This design was run with a modified .lib file in place of the original IHP SG13G2 PDK's. Gate delays, capacitances and power were changed (see the excerpt below), so these are not the results of the original IHP SG13G2. The PDK's .lef, .gds and wire RC files are unchanged.

### src/rtl/ps2_pkg.sv
// ps2_pkg: shared state type, default timing constants and parity helper for ps2_tx
package ps2_pkg;
  typedef enum logic [3:0] {
    S_IDLE, S_INHIBIT, S_START, S_DATA, S_PARITY, S_STOP, S_ACK, S_WAIT_REL, S_DONE, S_ERR
  } state_e;
  localparam int INHIBIT_CYCLES_DEF = 5000;
  localparam int TIMEOUT_CYCLES_DEF = 750000;
  localparam int FRAME_BITS = 11;
  function automatic logic odd_parity(input logic [7:0] d);
    return ~^d;
  endfunction
endpackage

### src/rtl/ps2_tx_if.sv
// ps2_tx_if: byte request/response handshake and open-drain PS/2 line signals of ps2_tx
interface ps2_tx_if;
  logic [7:0] tx_data;
  logic tx_valid;
  logic tx_ready;
  logic tx_done;
  logic tx_err;
  logic clk_drv_low;
  logic data_drv_low;
  logic ps2_nclk;
  logic ndata;
  modport master (
    output tx_data, tx_valid, ps2_nclk, ndata,
    input  tx_ready, tx_done, tx_err, clk_drv_low, data_drv_low
  );
  modport slave (
    input  tx_data, tx_valid, ps2_nclk, ndata,
    output tx_ready, tx_done, tx_err, clk_drv_low, data_drv_low
  );
endinterface

### src/rtl/ps2_line_sync.sv
// ps2_line_sync: 2-flop synchronizer for one raw PS/2 line plus a 1->0 edge detector
module ps2_line_sync (
  input  logic Clk,
  input  logic Reset,
  input  logic line_i,
  output logic level_o,
  output logic fall_o
);
  logic [2:0] sync_q;
  always_ff @(posedge Clk) begin
    if (Reset) sync_q <= '1;
    else sync_q <= {sync_q[1:0], line_i};
  end
  assign level_o = sync_q[1];
  assign fall_o = sync_q[2] & ~sync_q[1];
endmodule

### src/rtl/ps2_tx.sv
// ps2_tx: PS/2 host-to-device byte transmitter (inhibit, start, 8 data LSB first, odd parity, stop, ACK).
// Define PS2_TX_TIMEOUT_EN to abort a frame when the device stops clocking for TIMEOUT_CYCLES.
module ps2_tx
  import ps2_pkg::*;
#(
  parameter int INHIBIT_CYCLES = INHIBIT_CYCLES_DEF,
  parameter int TIMEOUT_CYCLES = TIMEOUT_CYCLES_DEF
) (
  input logic Clk,
  input logic Reset,
  ps2_tx_if.slave bus
);
  localparam int IW = $clog2(INHIBIT_CYCLES + 1);
  state_e state_q, state_d;
  logic [IW-1:0] cnt_q, cnt_d;
  logic [3:0] bit_q, bit_d;
  logic [8:0] sh_q, sh_d;
  logic clk_drv_q, clk_drv_d, data_drv_q, data_drv_d;
  logic clk_lvl, clk_fall, data_lvl, data_fall_unused;
  ps2_line_sync u_clk_sync (.Clk, .Reset, .line_i(bus.ps2_nclk), .level_o(clk_lvl), .fall_o(clk_fall));
  ps2_line_sync u_data_sync (.Clk, .Reset, .line_i(bus.ndata), .level_o(data_lvl), .fall_o(data_fall_unused));
`ifdef PS2_TX_TIMEOUT_EN
  localparam int TW = $clog2(TIMEOUT_CYCLES + 1);
  logic [TW-1:0] tout_q, tout_d;
  logic in_frame;
  assign in_frame = state_q inside {S_START, S_DATA, S_PARITY, S_STOP, S_ACK};
  always_ff @(posedge Clk) begin
    if (Reset) tout_q <= '0;
    else tout_q <= tout_d;
  end
`else
  localparam int TIMEOUT_UNUSED = TIMEOUT_CYCLES;
`endif
  always_comb begin
    state_d = state_q;
    cnt_d = cnt_q;
    bit_d = bit_q;
    sh_d = sh_q;
    clk_drv_d = clk_drv_q;
    data_drv_d = data_drv_q;
    case (state_q)
      S_IDLE: if (bus.tx_valid) begin
        state_d = S_INHIBIT;
        cnt_d = '0;
        bit_d = '0;
        sh_d = {odd_parity(bus.tx_data), bus.tx_data};
        clk_drv_d = 1'b1;
        data_drv_d = INHIBIT_CYCLES == 1;
      end
      // data goes low one cycle before the clock is released, so the start bit is already set up
      S_INHIBIT: begin
        cnt_d = cnt_q + 1'b1;
        data_drv_d = cnt_q == IW'(INHIBIT_CYCLES - 2);
        if (cnt_q == IW'(INHIBIT_CYCLES - 1)) begin
          state_d = S_START;
          clk_drv_d = 1'b0;
          data_drv_d = 1'b1;
        end
      end
      S_START, S_DATA: if (clk_fall) begin
        data_drv_d = ~sh_q[0];
        sh_d = {1'b0, sh_q[8:1]};
        bit_d = bit_q + 1'b1;
        state_d = (state_q == S_START) ? S_DATA : (bit_q == 4'(FRAME_BITS - 3)) ? S_PARITY : S_DATA;
      end
      S_PARITY: if (clk_fall) begin
        data_drv_d = 1'b0;
        state_d = S_STOP;
      end
      S_STOP: if (clk_fall) state_d = data_lvl ? S_ERR : S_ACK;
      S_ACK: if (clk_lvl && data_lvl) state_d = S_DONE;
      default: state_d = S_IDLE;
    endcase
`ifdef PS2_TX_TIMEOUT_EN
    tout_d = (in_frame && !clk_fall) ? tout_q + 1'b1 : '0;
    if (in_frame && !clk_fall && tout_q == TW'(TIMEOUT_CYCLES - 1)) begin
      state_d = S_ERR;
      clk_drv_d = 1'b0;
      data_drv_d = 1'b0;
    end
`endif
  end
  always_ff @(posedge Clk) begin
    if (Reset) begin
      state_q <= S_IDLE;
      cnt_q <= '0;
      bit_q <= '0;
      sh_q <= '0;
      clk_drv_q <= 1'b0;
      data_drv_q <= 1'b0;
    end else begin
      state_q <= state_d;
      cnt_q <= cnt_d;
      bit_q <= bit_d;
      sh_q <= sh_d;
      clk_drv_q <= clk_drv_d;
      data_drv_q <= data_drv_d;
    end
  end
  assign bus.tx_ready = state_q == S_IDLE;
  assign bus.tx_done = state_q == S_DONE;
  assign bus.tx_err = state_q == S_ERR;
  assign bus.clk_drv_low = clk_drv_q;
  assign bus.data_drv_low = data_drv_q;
endmodule

### src/flat_wrapper.sv
// flat-port wrapper written by rule: the top's interface ports become plain ports
module ps2_tx_flat import ps2_pkg::*;
#(
  parameter int INHIBIT_CYCLES = INHIBIT_CYCLES_DEF,
  parameter int TIMEOUT_CYCLES = TIMEOUT_CYCLES_DEF
)
  (Clk, Reset, bus_tx_data, bus_tx_valid, bus_ps2_nclk, bus_ndata, bus_tx_ready, bus_tx_done, bus_tx_err, bus_clk_drv_low, bus_data_drv_low);
  ps2_tx_if bus_i ();
  input logic Clk;
  input logic Reset;
  input wire logic [$bits(bus_i.tx_data)-1:0] bus_tx_data;
  input wire logic [$bits(bus_i.tx_valid)-1:0] bus_tx_valid;
  input wire logic [$bits(bus_i.ps2_nclk)-1:0] bus_ps2_nclk;
  input wire logic [$bits(bus_i.ndata)-1:0] bus_ndata;
  output wire logic [$bits(bus_i.tx_ready)-1:0] bus_tx_ready;
  output wire logic [$bits(bus_i.tx_done)-1:0] bus_tx_done;
  output wire logic [$bits(bus_i.tx_err)-1:0] bus_tx_err;
  output wire logic [$bits(bus_i.clk_drv_low)-1:0] bus_clk_drv_low;
  output wire logic [$bits(bus_i.data_drv_low)-1:0] bus_data_drv_low;
  assign bus_i.tx_data = bus_tx_data;
  assign bus_i.tx_valid = bus_tx_valid;
  assign bus_i.ps2_nclk = bus_ps2_nclk;
  assign bus_i.ndata = bus_ndata;
  assign bus_tx_ready = bus_i.tx_ready;
  assign bus_tx_done = bus_i.tx_done;
  assign bus_tx_err = bus_i.tx_err;
  assign bus_clk_drv_low = bus_i.clk_drv_low;
  assign bus_data_drv_low = bus_i.data_drv_low;
  ps2_tx #(.INHIBIT_CYCLES(INHIBIT_CYCLES), .TIMEOUT_CYCLES(TIMEOUT_CYCLES)) u_core (.Clk(Clk), .Reset(Reset), .bus(bus_i));
endmodule
### config.mk
export PLATFORM = ihp-sg13g2
export DESIGN_NAME = ps2_tx_flat
export DESIGN_NICKNAME = d
export VERILOG_FILES = /design/src/rtl/ps2_pkg.sv /design/src/rtl/ps2_tx_if.sv /design/src/rtl/ps2_line_sync.sv /design/src/rtl/ps2_tx.sv /design/src/flat_wrapper.sv
export SDC_FILE = /design/constraint.sdc
export NUM_CORES = 1
export LEC_CHECK = 0
export ABC_CLOCK_PERIOD_IN_PS = 1950
export BUFFER_PORTS_ARGS = -buffer_cell sg13g2_buf_4
export CAP_MARGIN = 20
export CORE_AREA = 25 25 115 118
export DETAILED_ROUTE_END_ITERATION = 12
export DIE_AREA = 0 0 140 143
export GPL_TIMING_DRIVEN = 0
export HOLD_SLACK_MARGIN = 0.1
export LIB_FILES = /design/modified/sg13g2_stdcell_typ_1p20V_25C.lib
export PLACE_DENSITY_LB_ADDON = 0.2
export SETUP_SLACK_MARGIN = 0.3
export SLEW_MARGIN = 20
export SYNTH_ARGS = -nofsm -noshare
export SYNTH_HDL_FRONTEND = slang
export SYNTH_HIERARCHICAL = 1
export SYNTH_SLANG_ARGS = --single-unit
### constraint.sdc
create_clock -name Clk -period 1.95 [get_ports Clk]
set_clock_uncertainty 0.15 [all_clocks]
set_input_delay 0.0975 -clock Clk [delete_from_list [all_inputs] [get_ports Clk]]
set_output_delay 0.0975 -clock Clk [all_outputs]
set_load 0.03 [all_outputs]
### ihp-sg13g2_excerpts/config.mk
# From ihp-sg13g2/config.mk (excerpt)
# A value set with ?= is a default, which the design's own settings replace.
export DONT_USE_CELLS += \
sg13g2_lgcp_1 \
sg13g2_sighold \
sg13g2_slgcp_1 \
sg13g2_dfrbp_2
export MIN_ROUTING_LAYER    ?= Metal2
export MAX_ROUTING_LAYER    ?= Metal5
### ihp-sg13g2_excerpts/tech.lef
# From ihp-sg13g2/lef/sg13g2_tech.lef (excerpt)
LAYER Metal2
  TYPE ROUTING ;
  DIRECTION VERTICAL ;
  PITCH 0.48 ;
  WIDTH 0.20 ;
END Metal2
LAYER Metal3
  TYPE ROUTING ;
  DIRECTION HORIZONTAL ;
  PITCH 0.42 ;
  WIDTH 0.20 ;
END Metal3
LAYER Metal4
  TYPE ROUTING ;
  DIRECTION VERTICAL ;
  PITCH 0.48 ;
  WIDTH 0.20 ;
END Metal4
LAYER Metal5
  TYPE ROUTING ;
  DIRECTION HORIZONTAL ;
  PITCH 0.42 ;
  WIDTH 0.20 ;
END Metal5
# From ihp-sg13g2/lef/sg13g2_stdcell.lef (excerpt)
SITE CoreSite
  CLASS CORE ;
  SIZE 0.48 BY 3.78 ;
END CoreSite
### ihp-sg13g2_excerpts/setRC.tcl
# From ihp-sg13g2/setRC.tcl (excerpt)
# Resistance in kohm and capacitance in pF, per um of wire. Final timing uses extracted values instead.
set_layer_rc -layer Metal2 -resistance 2.53519E-03 -capacitance 1.69121E-04
set_layer_rc -layer Metal3 -resistance 1.54329E-03 -capacitance 1.82832E-04
set_layer_rc -layer Metal4 -resistance 6.31424E-04 -capacitance 1.66454E-04
set_layer_rc -layer Metal5 -resistance 6.84051E-04 -capacitance 8.57431E-05
set_wire_rc -signal -resistance 2.07259E-03 -capacitance 1.73072E-04
set_wire_rc -clock -resistance 2.48603E-03 -capacitance 1.44812E-04
### ihp-sg13g2_excerpts/modified/cells.lib
/* modified .lib: these are not the original PDK's values */
/* Excerpt of the modified library that the flow read. It holds, for a selection of cell families,
   the type with the most instances after synthesis (run 1). Some cells of the worst setup path
   after synthesis (run 1) are included. Some of that path's arcs have their delay table, with only
   the index points near the path's slews and loads. The other tables are samples, cut to their
   first index points. Everything else is left out. */
/* /design/modified/sg13g2_stdcell_typ_1p20V_25C.lib (modified) */
library (sg13g2_stdcell_typ_1p20V_25C) {
  delay_model : table_lookup;
  capacitive_load_unit (1,pf);
  leakage_power_unit : "1pW";
  time_unit : "1ns";
  voltage_unit : "1V";
  nom_voltage : 1.2;
  power_lut_template (POWER_7x7ds1) {
    variable_1 : input_transition_time;
    variable_2 : total_output_net_capacitance;
  }
  lu_table_template (TIMING_DELAY_7x7ds1) {
    variable_1 : input_net_transition;
    variable_2 : total_output_net_capacitance;
  }
  power_lut_template (passive_POWER_7x1ds1) {
    variable_1 : input_transition_time;
  }
  cell (sg13g2_a21oi_1) {
    area : 9.072;
    cell_leakage_power : 89.2921;
    pin (Y) {
      direction : "output";
      function : "!((A1*A2)+B1)";
      timing () {
        related_pin : "A1";
        timing_sense : negative_unate;
        timing_type : combinational;
        cell_rise (TIMING_DELAY_7x7ds1) {
          index_1 ("0.0186, 0.0966, 0.174");
          index_2 ("0.001, 0.0234, 0.039");
          values ( \
            "0.0304916, 0.116157, 0.174678", \
            "0.0472211, 0.137255, 0.196052", \
            "0.0563788, 0.154994, 0.214539" \
          );
        }
      }
    }
    pin (A1) {
      direction : "input";
      capacitance : 0.00298378;
    }
    pin (A2) {
      direction : "input";
      capacitance : 0.003019;
    }
    pin (B1) {
      direction : "input";
      capacitance : 0.00284951;
    }
  }
  cell (sg13g2_and4_1) {
    area : 14.5152;
    cell_leakage_power : 77.4736;
    pin (X) {
      direction : "output";
      function : "(A*B*C*D)";
      timing () {
        related_pin : "A";
        timing_sense : positive_unate;
        timing_type : combinational;
        cell_rise (TIMING_DELAY_7x7ds1) {
          index_1 ("0.0186, 0.0966");
          index_2 ("0.001, 0.0234");
          values ( \
            "0.135402, 0.234013", \
            "0.171193, 0.270621" \
          );
        }
      }
    }
    pin (A) {
      direction : "input";
      capacitance : 0.00315179;
    }
    pin (B) {
      direction : "input";
      capacitance : 0.0033194;
    }
    pin (C) {
      direction : "input";
      capacitance : 0.00331328;
    }
    pin (D) {
      direction : "input";
      capacitance : 0.00332387;
    }
  }
  cell (sg13g2_buf_2) {
    area : 9.072;
    cell_leakage_power : 67.1716;
    pin (X) {
      direction : "output";
      function : "A";
    }
    pin (A) {
      direction : "input";
      capacitance : 0.00327407;
    }
  }
  cell (sg13g2_buf_4) {
    area : 14.5152;
    pin (X) {
      direction : "output";
      function : "A";
      timing () {
        related_pin : "A";
        timing_sense : positive_unate;
        timing_type : combinational;
        cell_fall (TIMING_DELAY_7x7ds1) {
          index_1 ("0.0186, 0.0966");
          index_2 ("0.001, 0.0936, 0.156");
          values ( \
            "0.0393401, 0.079787, 0.102097", \
            "0.0629024, 0.103985, 0.126394" \
          );
        }
      }
    }
    pin (A) {
      direction : "input";
      capacitance : 0.00462769;
    }
  }
  cell (sg13g2_dfrbpq_1) {
    area : 48.9888;
    cell_leakage_power : 234.837;
    pin (Q) {
      direction : "output";
      function : "IQ";
      timing () {
        related_pin : "CLK";
        timing_sense : non_unate;
        timing_type : rising_edge;
        cell_fall (TIMING_DELAY_7x7ds1) {
          index_1 ("0.0186, 0.0966");
          index_2 ("0.001, 0.0234");
          values ( \
            "0.140399, 0.190297", \
            "0.174624, 0.224636" \
          );
        }
      }
    }
    pin (CLK) {
      direction : "input";
      capacitance : 0.00296356;
      internal_power () {
        rise_power (passive_POWER_7x1ds1) {
          index_1 ("0.0186, 0.0966, 0.174");
          values ( \
            "0.0123724, 0.0119398, 0.0119693" \
          );
        }
      }
    }
    pin (D) {
      direction : "input";
      capacitance : 0.00151899;
    }
    pin (RESET_B) {
      direction : "input";
      capacitance : 0.00544273;
    }
    ff (IQ,IQN) {
      clear : "RESET_B'";
      clocked_on : "CLK";
      next_state : "D";
    }
  }
  cell (sg13g2_inv_1) {
    area : 5.4432;
    cell_leakage_power : 29.6115;
    pin (Y) {
      direction : "output";
      function : "!(A)";
      timing () {
        related_pin : "A";
        timing_sense : negative_unate;
        timing_type : combinational;
        cell_rise (TIMING_DELAY_7x7ds1) {
          index_1 ("0.0186, 0.0966, 0.174");
          index_2 ("0.001, 0.0234, 0.039");
          values ( \
            "0.0207703, 0.0857459, 0.129418", \
            "0.0402317, 0.128653, 0.174065", \
            "0.0499539, 0.16264, 0.213349" \
          );
        }
      }
    }
    pin (A) {
      direction : "input";
      capacitance : 0.00355564;
    }
  }
  cell (sg13g2_mux2_1) {
    area : 18.144;
    cell_leakage_power : 110.853;
    pin (X) {
      direction : "output";
      function : "(!S*A0)+(S*A1)";
      timing () {
        related_pin : "A0";
        timing_sense : positive_unate;
        timing_type : combinational;
        cell_rise (TIMING_DELAY_7x7ds1) {
          index_1 ("0.0186, 0.0966");
          index_2 ("0.001, 0.0234");
          values ( \
            "0.0668757, 0.126655", \
            "0.0969375, 0.156998" \
          );
        }
      }
      internal_power () {
        related_pin : "S";
        rise_power (POWER_7x7ds1) {
          index_1 ("0.0186, 0.0966, 0.174");
          index_2 ("0.001, 0.0234");
          values ( \
            "0.00943984, 0.00983566", \
            "0.00934485, 0.0097206", \
            "0.0093124, 0.00961452" \
          );
        }
      }
    }
    pin (A0) {
      direction : "input";
      capacitance : 0.00328105;
    }
    pin (A1) {
      direction : "input";
      capacitance : 0.00340384;
    }
    pin (S) {
      direction : "input";
      capacitance : 0.00595937;
    }
  }
  cell (sg13g2_nand2_1) {
    area : 7.2576;
    cell_leakage_power : 59.3093;
    pin (Y) {
      direction : "output";
      function : "!(A*B)";
      timing () {
        related_pin : "B";
        timing_sense : negative_unate;
        timing_type : combinational;
        cell_fall (TIMING_DELAY_7x7ds1) {
          index_1 ("0.6408, 1.263, 2.5074");
          index_2 ("0.001, 0.0234, 0.039");
          values ( \
            "0.126063, 0.353479, 0.45473", \
            "0.163497, 0.480759, 0.613904", \
            "0.218361, 0.655334, 0.843584" \
          );
        }
      }
    }
    pin (A) {
      direction : "input";
      capacitance : 0.00372285;
    }
    pin (B) {
      direction : "input";
      capacitance : 0.00384177;
    }
  }
  cell (sg13g2_nor2_1) {
    area : 7.2576;
    cell_leakage_power : 52.2418;
    pin (Y) {
      direction : "output";
      function : "!(A+B)";
      timing () {
        related_pin : "A";
        timing_sense : negative_unate;
        timing_type : combinational;
        cell_fall (TIMING_DELAY_7x7ds1) {
          index_1 ("0.0186, 0.0966, 0.174");
          index_2 ("0.001, 0.0234, 0.039");
          values ( \
            "0.0279132, 0.085092, 0.123495", \
            "0.0570947, 0.136804, 0.178071", \
            "0.0738293, 0.176096, 0.224277" \
          );
        }
      }
      internal_power () {
        related_pin : "B";
        rise_power (POWER_7x7ds1) {
          index_1 ("0.0186, 0.0966, 0.174");
          index_2 ("0.001, 0.0234, 0.039");
          values ( \
            "0.00244761, 0.00290542, 0.00290816", \
            "0.00235621, 0.00262787, 0.00266679", \
            "0.00252505, 0.00260363, 0.0026245" \
          );
        }
      }
    }
    pin (A) {
      direction : "input";
      capacitance : 0.00307109;
    }
    pin (B) {
      direction : "input";
      capacitance : 0.00294825;
    }
  }
  cell (sg13g2_nor4_1) {
    area : 10.8864;
    pin (Y) {
      direction : "output";
      function : "!(A+B+C+D)";
      timing () {
        related_pin : "B";
        timing_sense : negative_unate;
        timing_type : combinational;
        cell_rise (TIMING_DELAY_7x7ds1) {
          index_1 ("0.0186, 0.0966");
          index_2 ("0.001, 0.0234, 0.039");
          values ( \
            "0.12318, 0.419376, 0.622774", \
            "0.150999, 0.448559, 0.652622" \
          );
        }
      }
    }
    pin (A) {
      direction : "input";
      capacitance : 0.00301662;
    }
    pin (B) {
      direction : "input";
      capacitance : 0.00303303;
    }
    pin (C) {
      direction : "input";
      capacitance : 0.00300205;
    }
    pin (D) {
      direction : "input";
      capacitance : 0.00286092;
    }
  }
  cell (sg13g2_o21ai_1) {
    area : 9.072;
    cell_leakage_power : 48.1232;
    pin (Y) {
      direction : "output";
      function : "!((A1+A2)*B1)";
      timing () {
        related_pin : "A1";
        timing_sense : negative_unate;
        timing_type : combinational;
        cell_rise (TIMING_DELAY_7x7ds1) {
          index_1 ("0.0186, 0.0966, 0.174");
          index_2 ("0.001, 0.0234");
          values ( \
            "0.0407733, 0.136412", \
            "0.0581625, 0.15618", \
            "0.0694692, 0.173097" \
          );
        }
      }
    }
    pin (A1) {
      direction : "input";
      capacitance : 0.00411329;
    }
    pin (A2) {
      direction : "input";
      capacitance : 0.00407553;
    }
    pin (B1) {
      direction : "input";
      capacitance : 0.00391575;
    }
  }
  cell (sg13g2_or2_1) {
    area : 9.072;
    cell_leakage_power : 49.4048;
    pin (X) {
      direction : "output";
      function : "(A+B)";
      timing () {
        related_pin : "A";
        timing_sense : positive_unate;
        timing_type : combinational;
        cell_rise (TIMING_DELAY_7x7ds1) {
          index_1 ("0.0186, 0.0966, 0.174");
          index_2 ("0.001, 0.0234");
          values ( \
            "0.0518574, 0.112554", \
            "0.086048, 0.147226", \
            "0.108097, 0.170075" \
          );
        }
      }
    }
    pin (A) {
      direction : "input";
      capacitance : 0.00246875;
    }
    pin (B) {
      direction : "input";
      capacitance : 0.00229712;
    }
  }
  cell (sg13g2_tiehi) {
    area : 7.2576;
    cell_leakage_power : 40.6463;
    pin (L_HI) {
      direction : "output";
      function : "1";
    }
  }
  cell (sg13g2_xor2_1) {
    area : 14.5152;
    cell_leakage_power : 85.0158;
    pin (X) {
      direction : "output";
      function : "(A^B)";
      timing () {
        related_pin : "A";
        timing_sense : non_unate;
        timing_type : combinational;
        cell_rise (TIMING_DELAY_7x7ds1) {
          index_1 ("0.0186, 0.0966");
          index_2 ("0.001, 0.0234");
          values ( \
            "0.035823, 0.116307", \
            "0.0532772, 0.136498" \
          );
        }
      }
    }
    pin (A) {
      direction : "input";
      capacitance : 0.00540055;
    }
    pin (B) {
      direction : "input";
      capacitance : 0.00482747;
    }
  }
}
The following results are with the modified .lib, not the original.
# == Word-level counts from Yosys, hierarchy flattened ==
# Index checks and enable logic that the tools add are counted.
# classes
add_sub_neg,2
eq_ne,17
mux,26
bitwise_logic,3
reduce_logical,12
# ops
op,n
$mux 4,10
$eq 13x13->1 const B,2
$pmux 13 s2,1
$pmux 4 s6,1
$mux 9,2
$pmux 9 s2,1
$add 13x1->13 const B,1
$mux 13,1
$eq 4x3->1 const B,3
$eq 4x4->1 const B,3
$ne 2x1->1 const B,5
$eq 4x2->1 const B,2
$pmux 4 s2,1
$reduce_xnor 8->1,1
$mux 1,6
$reduce_and 3->1,2
$reduce_and 6->1,1
$add 4x1->4 const B,1
$eq 4x1->1 const B,1
$logic_not 4->1,1
$pmux 1 s4,1
$reduce_and 4->1,1
$reduce_bool 2->1,2
$reduce_bool 4->1,1
other kinds (8),9
# totals
regBits,37
input_bits,13
word_cells,68

# == Depth between registers and ports, before layout ==
# Gate-level depths: netlist (run 1).
# depth
word_depth,5
mapped_depth,7
ltp_nobuf,6

# == Hierarchy ==
# The synthesis (run 1) kept the hierarchy.
# by_module_without_submodules
mod,n_inst,cells_each,area_per_inst_um2,seq_area_each_um2
ps2_tx,1,219,3441.8,1567.6
ps2_line_sync,2,8,194.1,147.0

# == Worst setup path after synthesis (run 1) ==
# No wires, ideal clock.
# synth_path
kind,reg-to-reg
start,register u_core.state_q[0]
end,register u_core.cnt_q[10]
t_arrival_ps,1235
path_slack_ps,456
path_stages_with_launch,7
n_path_buf,2
path_cell_list,dfrbpq_1 buf_4 nor4_1 nand2_1 nand2b_2 buf_2 nor2_1
# synth_via
elab_chain_cells,3
word_cells_on_any_way,6
classes_between,eq/ne: 2; mux: 1; reduce/logical: 3
# synth_lines
element,line,rtl
start: declaration,ps2_tx.sv:14,"state_e state_q, state_d;"
start signal: assignment,ps2_tx.sv:92,state_q <= state_d;
$logic_not 4->1 *,--,
net bus_tx_ready,flat_wrapper.sv:15,output wire logic [$bits(bus_i.tx_ready)-1:0] bus_tx_ready;
$ne 2x2->1 (no line) or $reduce_bool 2->1 (tied branches),--,
$reduce_and 2->1 (no line),--,
end signal: assignment,ps2_tx.sv:93,cnt_q <= cnt_d;
end: declaration,ps2_tx.sv:15,"logic [IW-1:0] cnt_q, cnt_d;"
# Mark *: on every way through the listed nets, which the timed path passes. The rest lies on a longest branch.
# A chain may end at the register's enable or synchronous reset.

# == Worst setup path in the final report (run 1) ==
# layout_path
start,register u_core.state_q[0]
end,register u_core.sh_q[3]
# layout_via
elab_chain_cells,4
word_cells_on_any_way,9
classes_between,eq/ne: 4; mux: 1; reduce/logical: 4
# layout_lines
element,line,rtl
$eq 4x2->1,ps2_tx.sv:41,case (state_q)
$reduce_or 2->1,ps2_tx.sv:41,
$ne 2x1->1 (no line) or $reduce_bool 2->1 (tied branches),--,
$reduce_and 3->1 (no line),--,
end signal: assignment,ps2_tx.sv:88,sh_q <= '0;
end signal: assignment,ps2_tx.sv:95,sh_q <= sh_d;
end: declaration,ps2_tx.sv:17,"logic [8:0] sh_q, sh_d;"
# Parallel ways exist; a longest one is shown, timed or not.

# == The excerpt's cells in the synthesized netlist (run 1) ==
# synth_cells_by_type
cell_type,n,total_area_um2
nor2_1,44,319.3
dfrbpq_1,38,1861.6
nand2_1,18,130.6
a21oi_1,11,99.8
mux2_1,10,181.4
xor2_1,10,145.2
or2_1,10,90.7
inv_1,7,38.1
o21ai_1,5,45.4
nor4_1,3,32.7
buf_2,3,27.2
tiehi,3,21.8
and4_1,2,29.0
buf_4,2,29.0
types not in the excerpt (18),69,778.2
total,235,3830.0

# == Worst setup path after synthesis (run 1), arc by arc ==
# No wires, ideal clock.
# synth_launch
kind,reg-to-reg
launch_clk_at_ns,0.0000
# synth_arcs
cell_type,pins,edge_in_out,in_slew_ns,fanout,load_cap_pF,arc_delay_ns
dfrbpq_1,CLK->Q,rise->fall,0.0000,2,0.0075,0.1468
buf_4,A->X,fall->fall,0.0302,10,0.0296,0.0554
nor4_1,B->Y,fall->rise,0.0236,2,0.0340,0.5594
nand2_1,B->Y,rise->fall,0.6793,3,0.0136,0.2597
nand2b_2,B->Y,fall->rise,0.1871,5,0.0155,0.0929
buf_2,A->X,rise->rise,0.0761,10,0.0303,0.0813
nor2_1,A->Y,rise->fall,0.0461,1,0.0015,0.0397
# synth_capture
t_arrival_ns,1.2352
required_time_ns,1.6916
path_slack_ns,0.4563

The following results are with the modified .lib, not the original.
==> results of run 1 <==
metal layers:
layer,wire length [µm],track usage,vias up
Metal1,-,-,970
Metal2,3660,0.128,699
Metal3,2710,0.0725,24
Metal4,92,0,0
Metal5,0,0,-
power by group:
group | internal [µW] | switching (µW)
Clock | 245 | 180
Combinational | 303 | 299
Sequential | 1290 | 41.6
path summary, 6_finish.rpt:
path / from / to / slack [ns] / cells past startpoint
setup / recovery: u_core/state_q[0]$_SDFFE_PP0P_ / u_core/sh_q[3]$_SDFFE_PP0P_ / 0.44 / 10
hold / removal: Reset / u_core/bus.data_drv_low$_SDFFE_PP0P_ / 0.11 / 4
setup reg to reg: u_core/state_q[0]$_SDFFE_PP0P_ / u_core/sh_q[3]$_SDFFE_PP0P_ / 0.44 / 10
hold reg to reg: u_core/u_clk_sync/sync_q[0]$_SDFF_PP1_ / u_core/u_clk_sync/sync_q[1]$_SDFF_PP1_ / 0.11 / 1
layout make-up:
type / count / area share
clock buffer: 12 / 0.0328
buffer: 8 / 0.0162
sequential: 37 / 0.377
multi-input combinational: 177 / 0.378
tie: 37 / 0.0558
inverter: 7 / 0.00792
timing repair buffer: 50 / 0.132
through the flow:
stage,cells,utilization,area [µm²],worst slack (ns)
detailed placement,295,0.536,4340,0.462
global placement,283,0.525,4250,0.630
floorplan,266,-,4010,0.456
CTS,323,0.588,4760,0.389
finish,328,0.594,4810,0.436
global route,328,0.594,4810,0.331
worst max-delay path, delay by kind of cell (launching register included):
kind | cells | cell delay, ns
AND/OR/NAND/NOR | 4 | 0.46
flip-flops | 1 | 0.17
AO/OA/AOI/OAI | 1 | 0.11
buffers and inverters | 5 | 0.52
sequential cells by signal, summed over array words and instances, names as in the netlist:
name,cells
u_core/state_q,4
u_core/cnt_q,13
u_core/u_clk_sync/sync_q,3
u_core/sh_q,9
u_core/bit_q,4
u_core/bus.data_drv_low,1
u_core/u_data_sync/sync_q,2
u_core/bus.clk_drv_low,1
what timing repair did:
item,in CTS,in global routing
setup buffers,0,5
gates resized for setup,0,3
setup endpoints to repair,0,2
endpoints found under the hold margin,12,0
hold buffers,16,0
==> impl_metrics.toml, run 1 <==
[detailed_routing]
antenna_left = 0
vias = 1693
first_pass_iters = 4
drc_errors = 0
post_drt_wl_per_cell_um = 19.7
via_per_inst = 5.16
drt-total-wl_um = 6470
first_iter_violations = 132

[critical_path]
worstPathCellList = "buf_4, buf_1, nor2_1, a22oi_1, nand2b_2, buf_1, buf_2, nor2_1, nor3_1, dlygate4sd3_1"
cp-start-kind = "flop"
slowest_delay_ns = 0.24
critPathKind = "flop to flop"
slowest_stage = "dlygate4sd3_1"
crit_required_ns = 1.84
end_kind = "flop"
cp_data_arrival_time_ns = 1.40
worst-path-max-fanout = 8

[clocking]
cts_tree = "done"
cts_buffers = 9
clk_latency_ns = 0.14
clk_path_buf_depth = 2
clk_pin_slew_ns = 0.03
numClockSinks = 37
cts.htree.levels = 3
root_buffer = "buf_4"

[place]
gp_congestion = 0.470
portBuffers = 17
hpwl_um = 4730

[layout]
nets = 340
layout.area.seq_um2 = 1810
final_common_cell = "nor2_1"
antenna_cells = 0
multi_input_area_um2 = 1820
drive_above_1_share = 0.134
layout_common_cells = "nor2_1 (43), dfrbpq_1 (37), tiehi (37)"
num-fill-cells = 464
area_growth_pct = 27.9

[timing]
fin_crit_ns = 1.51
setup_viol = 0
fmax_mhz = 660
worstMarginPinSlew_ns = 0.334
tns_ns = 0
fin_crit_sh = 0.777
hold_violations = 0
max-slew-margin-rel = 0.867
rsz0062_at_grt = "false"
drv_slew = 0
whs_ns = 0.107
drv_fanout = 0

[job]
maxCapViolCount = 0

[global_route]
track_usage = 0.0483
grt_max_degree = 9
antenna_found_initial = 0
grt_pass1_vias = 1818
overflow = 0
grt_pass1_wl_um = 10800

[floorplanning]
initial_core_util = 0.464
fp.dieArea_um2 = 20000
die_w_um = 140
n_tap_cell = 0
rows = 24
io-pin-count = 18
die_h_um = 143
core_um2 = 8100

[power]
powerDensity_nw_per_um2 = 491
power_leakage_uw = 0.145
ir_drop_v = 0.00572
fin_total_pwr_uw = 2360

[synthesis]
syn_area_um2 = 3760
postSynthAreaPerCell_um2 = 16.2
synthCells = 232
yosysWarningCount = 6

[status]
status = "finished clean"

[hold_path]
min_path_type = "primary input to flop"
No activity file was read; power rests on OpenSTA's default activity.
==> inputs of run 2 (changes only) <==
--- a/config.mk
+++ b/config.mk
@@ -5,7 +5,7 @@
 export SDC_FILE = /design/constraint.sdc
 export NUM_CORES = 1
 export LEC_CHECK = 0
-export ABC_CLOCK_PERIOD_IN_PS = 1950
+export ABC_CLOCK_PERIOD_IN_PS = 1600
 export BUFFER_PORTS_ARGS = -buffer_cell sg13g2_buf_4
 export CAP_MARGIN = 20
 export CORE_AREA = 25 25 115 118
==> constraint.sdc (replaced) <==
create_clock -name Clk -period 1.6 [get_ports Clk]
set_clock_uncertainty 0.15 [all_clocks]
set_input_delay 0.08 -clock Clk [delete_from_list [all_inputs] [get_ports Clk]]
set_output_delay 0.08 -clock Clk [all_outputs]
set_load 0.03 [all_outputs]
The following results are with the modified .lib, not the original.
==> impl_metrics.toml, run 2 (synthesis results as in run 1) <==
[floorplanning]
fp.dieArea_um2 = 20000
die_h_um = 143
core_um2 = 8100
die_w_um = 140
io-pin-count = 18
initial_core_util = 0.464
rows = 24
n_tap_cell = 0

[place]
dp_cells = 295
portBuffers = 17
dp_slack_ns = 0.218
hpwl_um = 4630
gp_congestion = 0.477

[hold_path]
min_path_type = "flop to flop"

[power]
fin_total_pwr_uw = 2890
ir_drop_v = 0.00455
power_leakage_uw = 0.145
powerDensity_nw_per_um2 = 594

[timing]
fin_crit_sh = 0.770
drv_fanout = 0
drv_slew = 0
fin_crit_ns = 1.23
rsz0062_at_grt = "true"
setup_viol = 0
max-slew-margin-rel = 0.842
hold_violations = 0
worstMarginPinSlew_ns = 0.397
tns_ns = 0
worst_slack_ns = 0.368
fmax_mhz = 811

[critical_path]
crit_required_ns = 1.48
end_kind = "flop"
worst-path-max-fanout = 8
cp-start-kind = "flop"
critPathKind = "flop to flop"
cp_data_arrival_time_ns = 1.11

[layout]
num-fill-cells = 450
largest_reg_flops = 13
nets = 344
regMostFlops = "u_core/cnt_q"
antenna_cells = 0
area_growth_pct = 29.3
layout.cells.non_filler = 332
final_common_cell = "nor2_1"
drive_above_1_share = 0.172
layout_common_cells = "nor2_1 (40), tiehi (37), dfrbpq_1 (35)"
largest_registers = "u_core/cnt_q: 13 flops, u_core/sh_q: 9 flops"
utilization = 0.600

[global_route]
grt_pass1_wl_um = 10500
overflow = 0
grt_pass1_vias = 1814
grt_max_degree = 9
track_usage = 0.0469
antenna_found_initial = 0

[job]
maxCapViolCount = 0

[clocking]
cts.htree.levels = 3
cts_tree = "done"
numClockSinks = 37
clk_pin_slew_ns = 0.03
root_buffer = "buf_4"
clk_latency_ns = 0.14
cts_buffers = 9
clk_path_buf_depth = 2

[detailed_routing]
drt-total-wl_um = 6360
metal2_length_um = 3430
first_pass_iters = 4
metal4_length_um = 76
first_iter_violations = 97
via_per_inst = 5.37
drc_errors = 0
post_drt_wl_per_cell_um = 19.2
dr_wl_metal3_um = 2860
antenna_left = 0
vias = 1783

[status]
status = "finished clean"
-- run 2: per-stage QoR --
step	hold slack, ns	instance area [µm²]
after floorplan	-0.0115	4020
after global routing	0.111	4860
after CTS	0.103	4770
after global placement	0.0755	4260
final	0.101	4860
after detailed placement	0.0763	4350
-- run 2: worst max-delay path, stage by stage (launching register included) --
cell,delay [ns]
dfrbpq_1,0.18
buf_4,0.05
buf_2,0.07
nor4_2,0.20
nand2_2,0.13
nand2b_2,0.09
buf_2,0.07
buf_1,0.11
nor2_1,0.07
-- run 2: where the power goes --
part	switching [µW]	total [µW]	internal (µW)
logic	365	726	361
registers	53.5	1630	1570
clock network	236	535	299
-- run 2: area by class of cell --
class	count	area, µm²	share of cell area
Buffer	8	78.0	0.0161
Clock buffer	12	158	0.0325
Sequential cell	37	1820	0.374
Timing Repair Buffer	54	655	0.135
Tie cell	37	269	0.0552
Inverter	7	38.1	0.00784
Multi-Input combinational cell	177	1850	0.380
-- run 2: what timing repair did --
| item | in CTS | in global routing |
|---|---|---|
| resized for setup | 3 | 11 |
| hold endpoints to repair | 16 | 0 |
| hold buffers | 14 | 0 |
| gates cloned | 0 | 0 |
| setup buffers | 3 | 8 |
| setup endpoints to repair | 17 | 24 |
| pin swaps | 2 | 8 |
-- run 2: layer usage --
| metal | global-route usage | vias to the layer above | share of wire |
|---|---|---|---|
| Metal5 | 0 | - | 0 |
| Metal4 | 0.000714 | 0 | 0.012 |
| Metal3 | 0.0735 | 20 | 0.45 |
| Metal2 | 0.119 | 788 | 0.54 |
| Metal1 | - | 975 | - |
-- run 2: worst paths after layout --
kind	start	endpoint	slack, ns	depth (start not counted)
worst min register to register	u_core/u_data_sync/sync_q[0]$_SDFF_PP1_	u_core/u_data_sync/sync_q[1]$_SDFF_PP1_	0.10	1
worst min-delay path	u_core/u_data_sync/sync_q[0]$_SDFF_PP1_	u_core/u_data_sync/sync_q[1]$_SDFF_PP1_	0.10	1
worst max-delay path	u_core/state_q[0]$_SDFFE_PP0P_	u_core/cnt_q[8]$_SDFFE_PP0P_	0.37	8
worst max register to register	u_core/state_q[0]$_SDFFE_PP0P_	u_core/cnt_q[8]$_SDFFE_PP0P_	0.37	8
==> inputs of run 3 (changes only) <==
--- a/config.mk
+++ b/config.mk
@@ -5,7 +5,7 @@
 export SDC_FILE = /design/constraint.sdc
 export NUM_CORES = 1
 export LEC_CHECK = 0
-export ABC_CLOCK_PERIOD_IN_PS = 1600
+export ABC_CLOCK_PERIOD_IN_PS = 1000
 export BUFFER_PORTS_ARGS = -buffer_cell sg13g2_buf_4
 export CAP_MARGIN = 20
 export CORE_AREA = 25 25 115 118
==> constraint.sdc (replaced) <==
create_clock -name Clk -period 1 [get_ports Clk]
set_clock_uncertainty 0.15 [all_clocks]
set_input_delay 0.05 -clock Clk [delete_from_list [all_inputs] [get_ports Clk]]
set_output_delay 0.05 -clock Clk [all_outputs]
set_load 0.03 [all_outputs]
The following results are with the modified .lib, not the original.
==> impl_metrics.toml, run 3 (synthesis results as in run 1) <==
[timing]
drv_slew = 0
max-slew-margin-rel = 0.912
fin_crit_ns = 1.19
fin_crit_sh = 1.19
whs_ns = -0.0216
worstMarginPinSlew_ns = 0.221
worst_slack_ns = -0.195
fmax_mhz = 837
hold_violations = 1
drv_fanout = 0
rsz0062_at_grt = "true"
setup_viol = 30

[critical_path]
slowest_stage = "dfrbpq_2"
crit_required_ns = 0.88
cp-start-kind = "flop"
crit_family = "simple AND/OR/NAND/NOR gates"
crit_buf_inv = 4
slowest_delay_ns = 0.20
critPathKind = "flop to flop"
worst-path-max-fanout = 4
end_kind = "flop"
worstPathCellList = "nand2_2, nor4_2, buf_2, buf_1, buf_1, buf_2, and4_1, xnor2_1, nor2_1"
cp_data_arrival_time_ns = 1.08

[power]
intPower_uw = 4010
power_frac_seq = 0.497
power.share.combinational = 0.324
fin_total_pwr_uw = 5270
power_switching_share = 0.240
powerDensity_nw_per_um2 = 918
power_leakage_uw = 0.118
ir_drop_v = 0.00982
clkPwrFrac = 0.178
power.net_switching_uw = 1270

[detailed_routing]
drc_errors = 0
via_per_inst = 5.36
metal4_length_um = 375
dr_wl_metal3_um = 3440
post_drt_wl_per_cell_um = 21.4
metal2_length_um = 4290
first_iter_violations = 149
drt-total-wl_um = 8110
first_pass_iters = 4
vias = 2036
antenna_left = 0

[clocking]
cts_tree = "done"
root_buffer = "buf_4"
ctsHoldBuffers = 11
clk_latency_ns = 0.14
clk_pin_slew_ns = 0.03
clk_path_buf_depth = 2
numClockSinks = 37
cts.htree.levels = 3
cts_buffers = 9

[job]
maxCapViolCount = 0

[layout]
nets = 388
num-fill-cells = 355
layout_common_cells = "buf_1 (41), tiehi (37), buf_4 (28)"
largest_reg_flops = 13
regMostFlops = "u_core/cnt_q"
final_common_cell = "buf_1"
area_growth_pct = 52.8
drive_above_1_share = 0.366
largest_registers = "u_core/cnt_q: 13 flops, u_core/sh_q: 9 flops"
layout.area.seq_um2 = 1830
antenna_cells = 0
multi_input_area_um2 = 2060

[floorplanning]
initial_core_util = 0.464
n_tap_cell = 0
fp.dieArea_um2 = 20000
core_um2 = 8100
die_h_um = 143
io-pin-count = 18
die_w_um = 140
rows = 24

[status]
violations = "negative hold slack, negative setup slack"
status = "complete, but fails checks"

[global_route]
grt_pass1_wl_um = 12300
track_usage = 0.0552
grt_pass1_vias = 1997
antenna_found_initial = 0
overflow = 0
grt_max_degree = 9

[place]
gp_congestion = 0.478
hpwl_um = 4660
portBuffers = 17
dp_slack_ns = -0.372

[hold_path]
min_path_type = "primary input to flop"
run 3: cell types whose count changed in the layout (fill, tap and decap cells not counted), sizes merged:
cell,before,now
buf,60,111
dlygate4sd3,14,11
run 3: per-stage QoR:
stage | instance area (µm²) | util | hold slack [ns] | instances | TNS [ns]
after floorplan | 4040 | - | -0.0415 | 266 | -3.63
after global placement | 4290 | 0.529 | 0.0454 | 283 | -6.35
after detailed placement | 4370 | 0.540 | 0.0460 | 295 | -8.98
after CTS | 5480 | 0.676 | -0.0276 | 367 | -1.76
after global routing | 5740 | 0.709 | -0.0270 | 380 | -5.01
final | 5740 | 0.709 | -0.0216 | 380 | -2.86
run 3: worst register-to-register path: cells and delay by family (launching register included):
kind / cells / stage delay [ns]
DFF: 1 / 0.20
buffers and inverters: 4 / 0.22
and+or+nand+nor: 4 / 0.48
xor gates and xnor gates: 1 / 0.04
run 3: power by group through the flow:
stage | logic [µW] | clock network, µW | registers (µW)
after global routing | 1830 | 1050 | 2640
final | 1710 | 940 | 2620
after CTS | 1600 | 957 | 2620
after global placement | 967 | 0 | 2630
after floorplan | 724 | 0 | 2630
after detailed placement | 1040 | 0 | 2620
run 3: timing repair:
| action | in CTS | in global routing |
|---|---|---|
| resized for setup | 86 | 26 |
| pin swaps | 39 | 23 |
| endpoints found under the setup margin | 35 | 35 |
| hold endpoints to repair | 22 | 7 |
| setup buffers | 45 | 13 |
run 3: final timing paths:
| kind | start | end | slack [ns] | cells past startpoint |
|---|---|---|---|---|
| worst max-delay path | u_core/cnt_q[1]$_SDFFE_PP0P_ | u_core/cnt_q[6]$_SDFFE_PP0P_ | -0.19 | 9 |
| worst max register to register | u_core/cnt_q[1]$_SDFFE_PP0P_ | u_core/cnt_q[6]$_SDFFE_PP0P_ | -0.19 | 9 |
| worst min register to register | u_core/u_data_sync/sync_q[0]$_SDFF_PP1_ | u_core/u_data_sync/sync_q[1]$_SDFF_PP1_ | 0.10 | 1 |
| worst min-delay path | bus_tx_valid | u_core/bus.clk_drv_low$_SDFFE_PP0P_ | -0.02 | 4 |
run 3: layout make-up:
| cell class | instances | share of cell area |
|---|---|---|
| Multi-Input combinational cell | 177 | 0.358 |
| Sequential cell | 37 | 0.319 |
| Timing Repair Buffer | 98 | 0.215 |
| Tie cell | 37 | 0.0467 |
| Clock buffer | 16 | 0.0325 |
| Buffer | 8 | 0.0221 |
| Inverter | 7 | 0.00663 |
run 3: per-layer routing:
layer	up-vias	GRT usage	share of wire
Metal5	-	0	0.00062
Metal4	2	0	0.046
Metal3	67	0.0793	0.42
Metal2	893	0.151	0.53
Metal1	1074	-	-
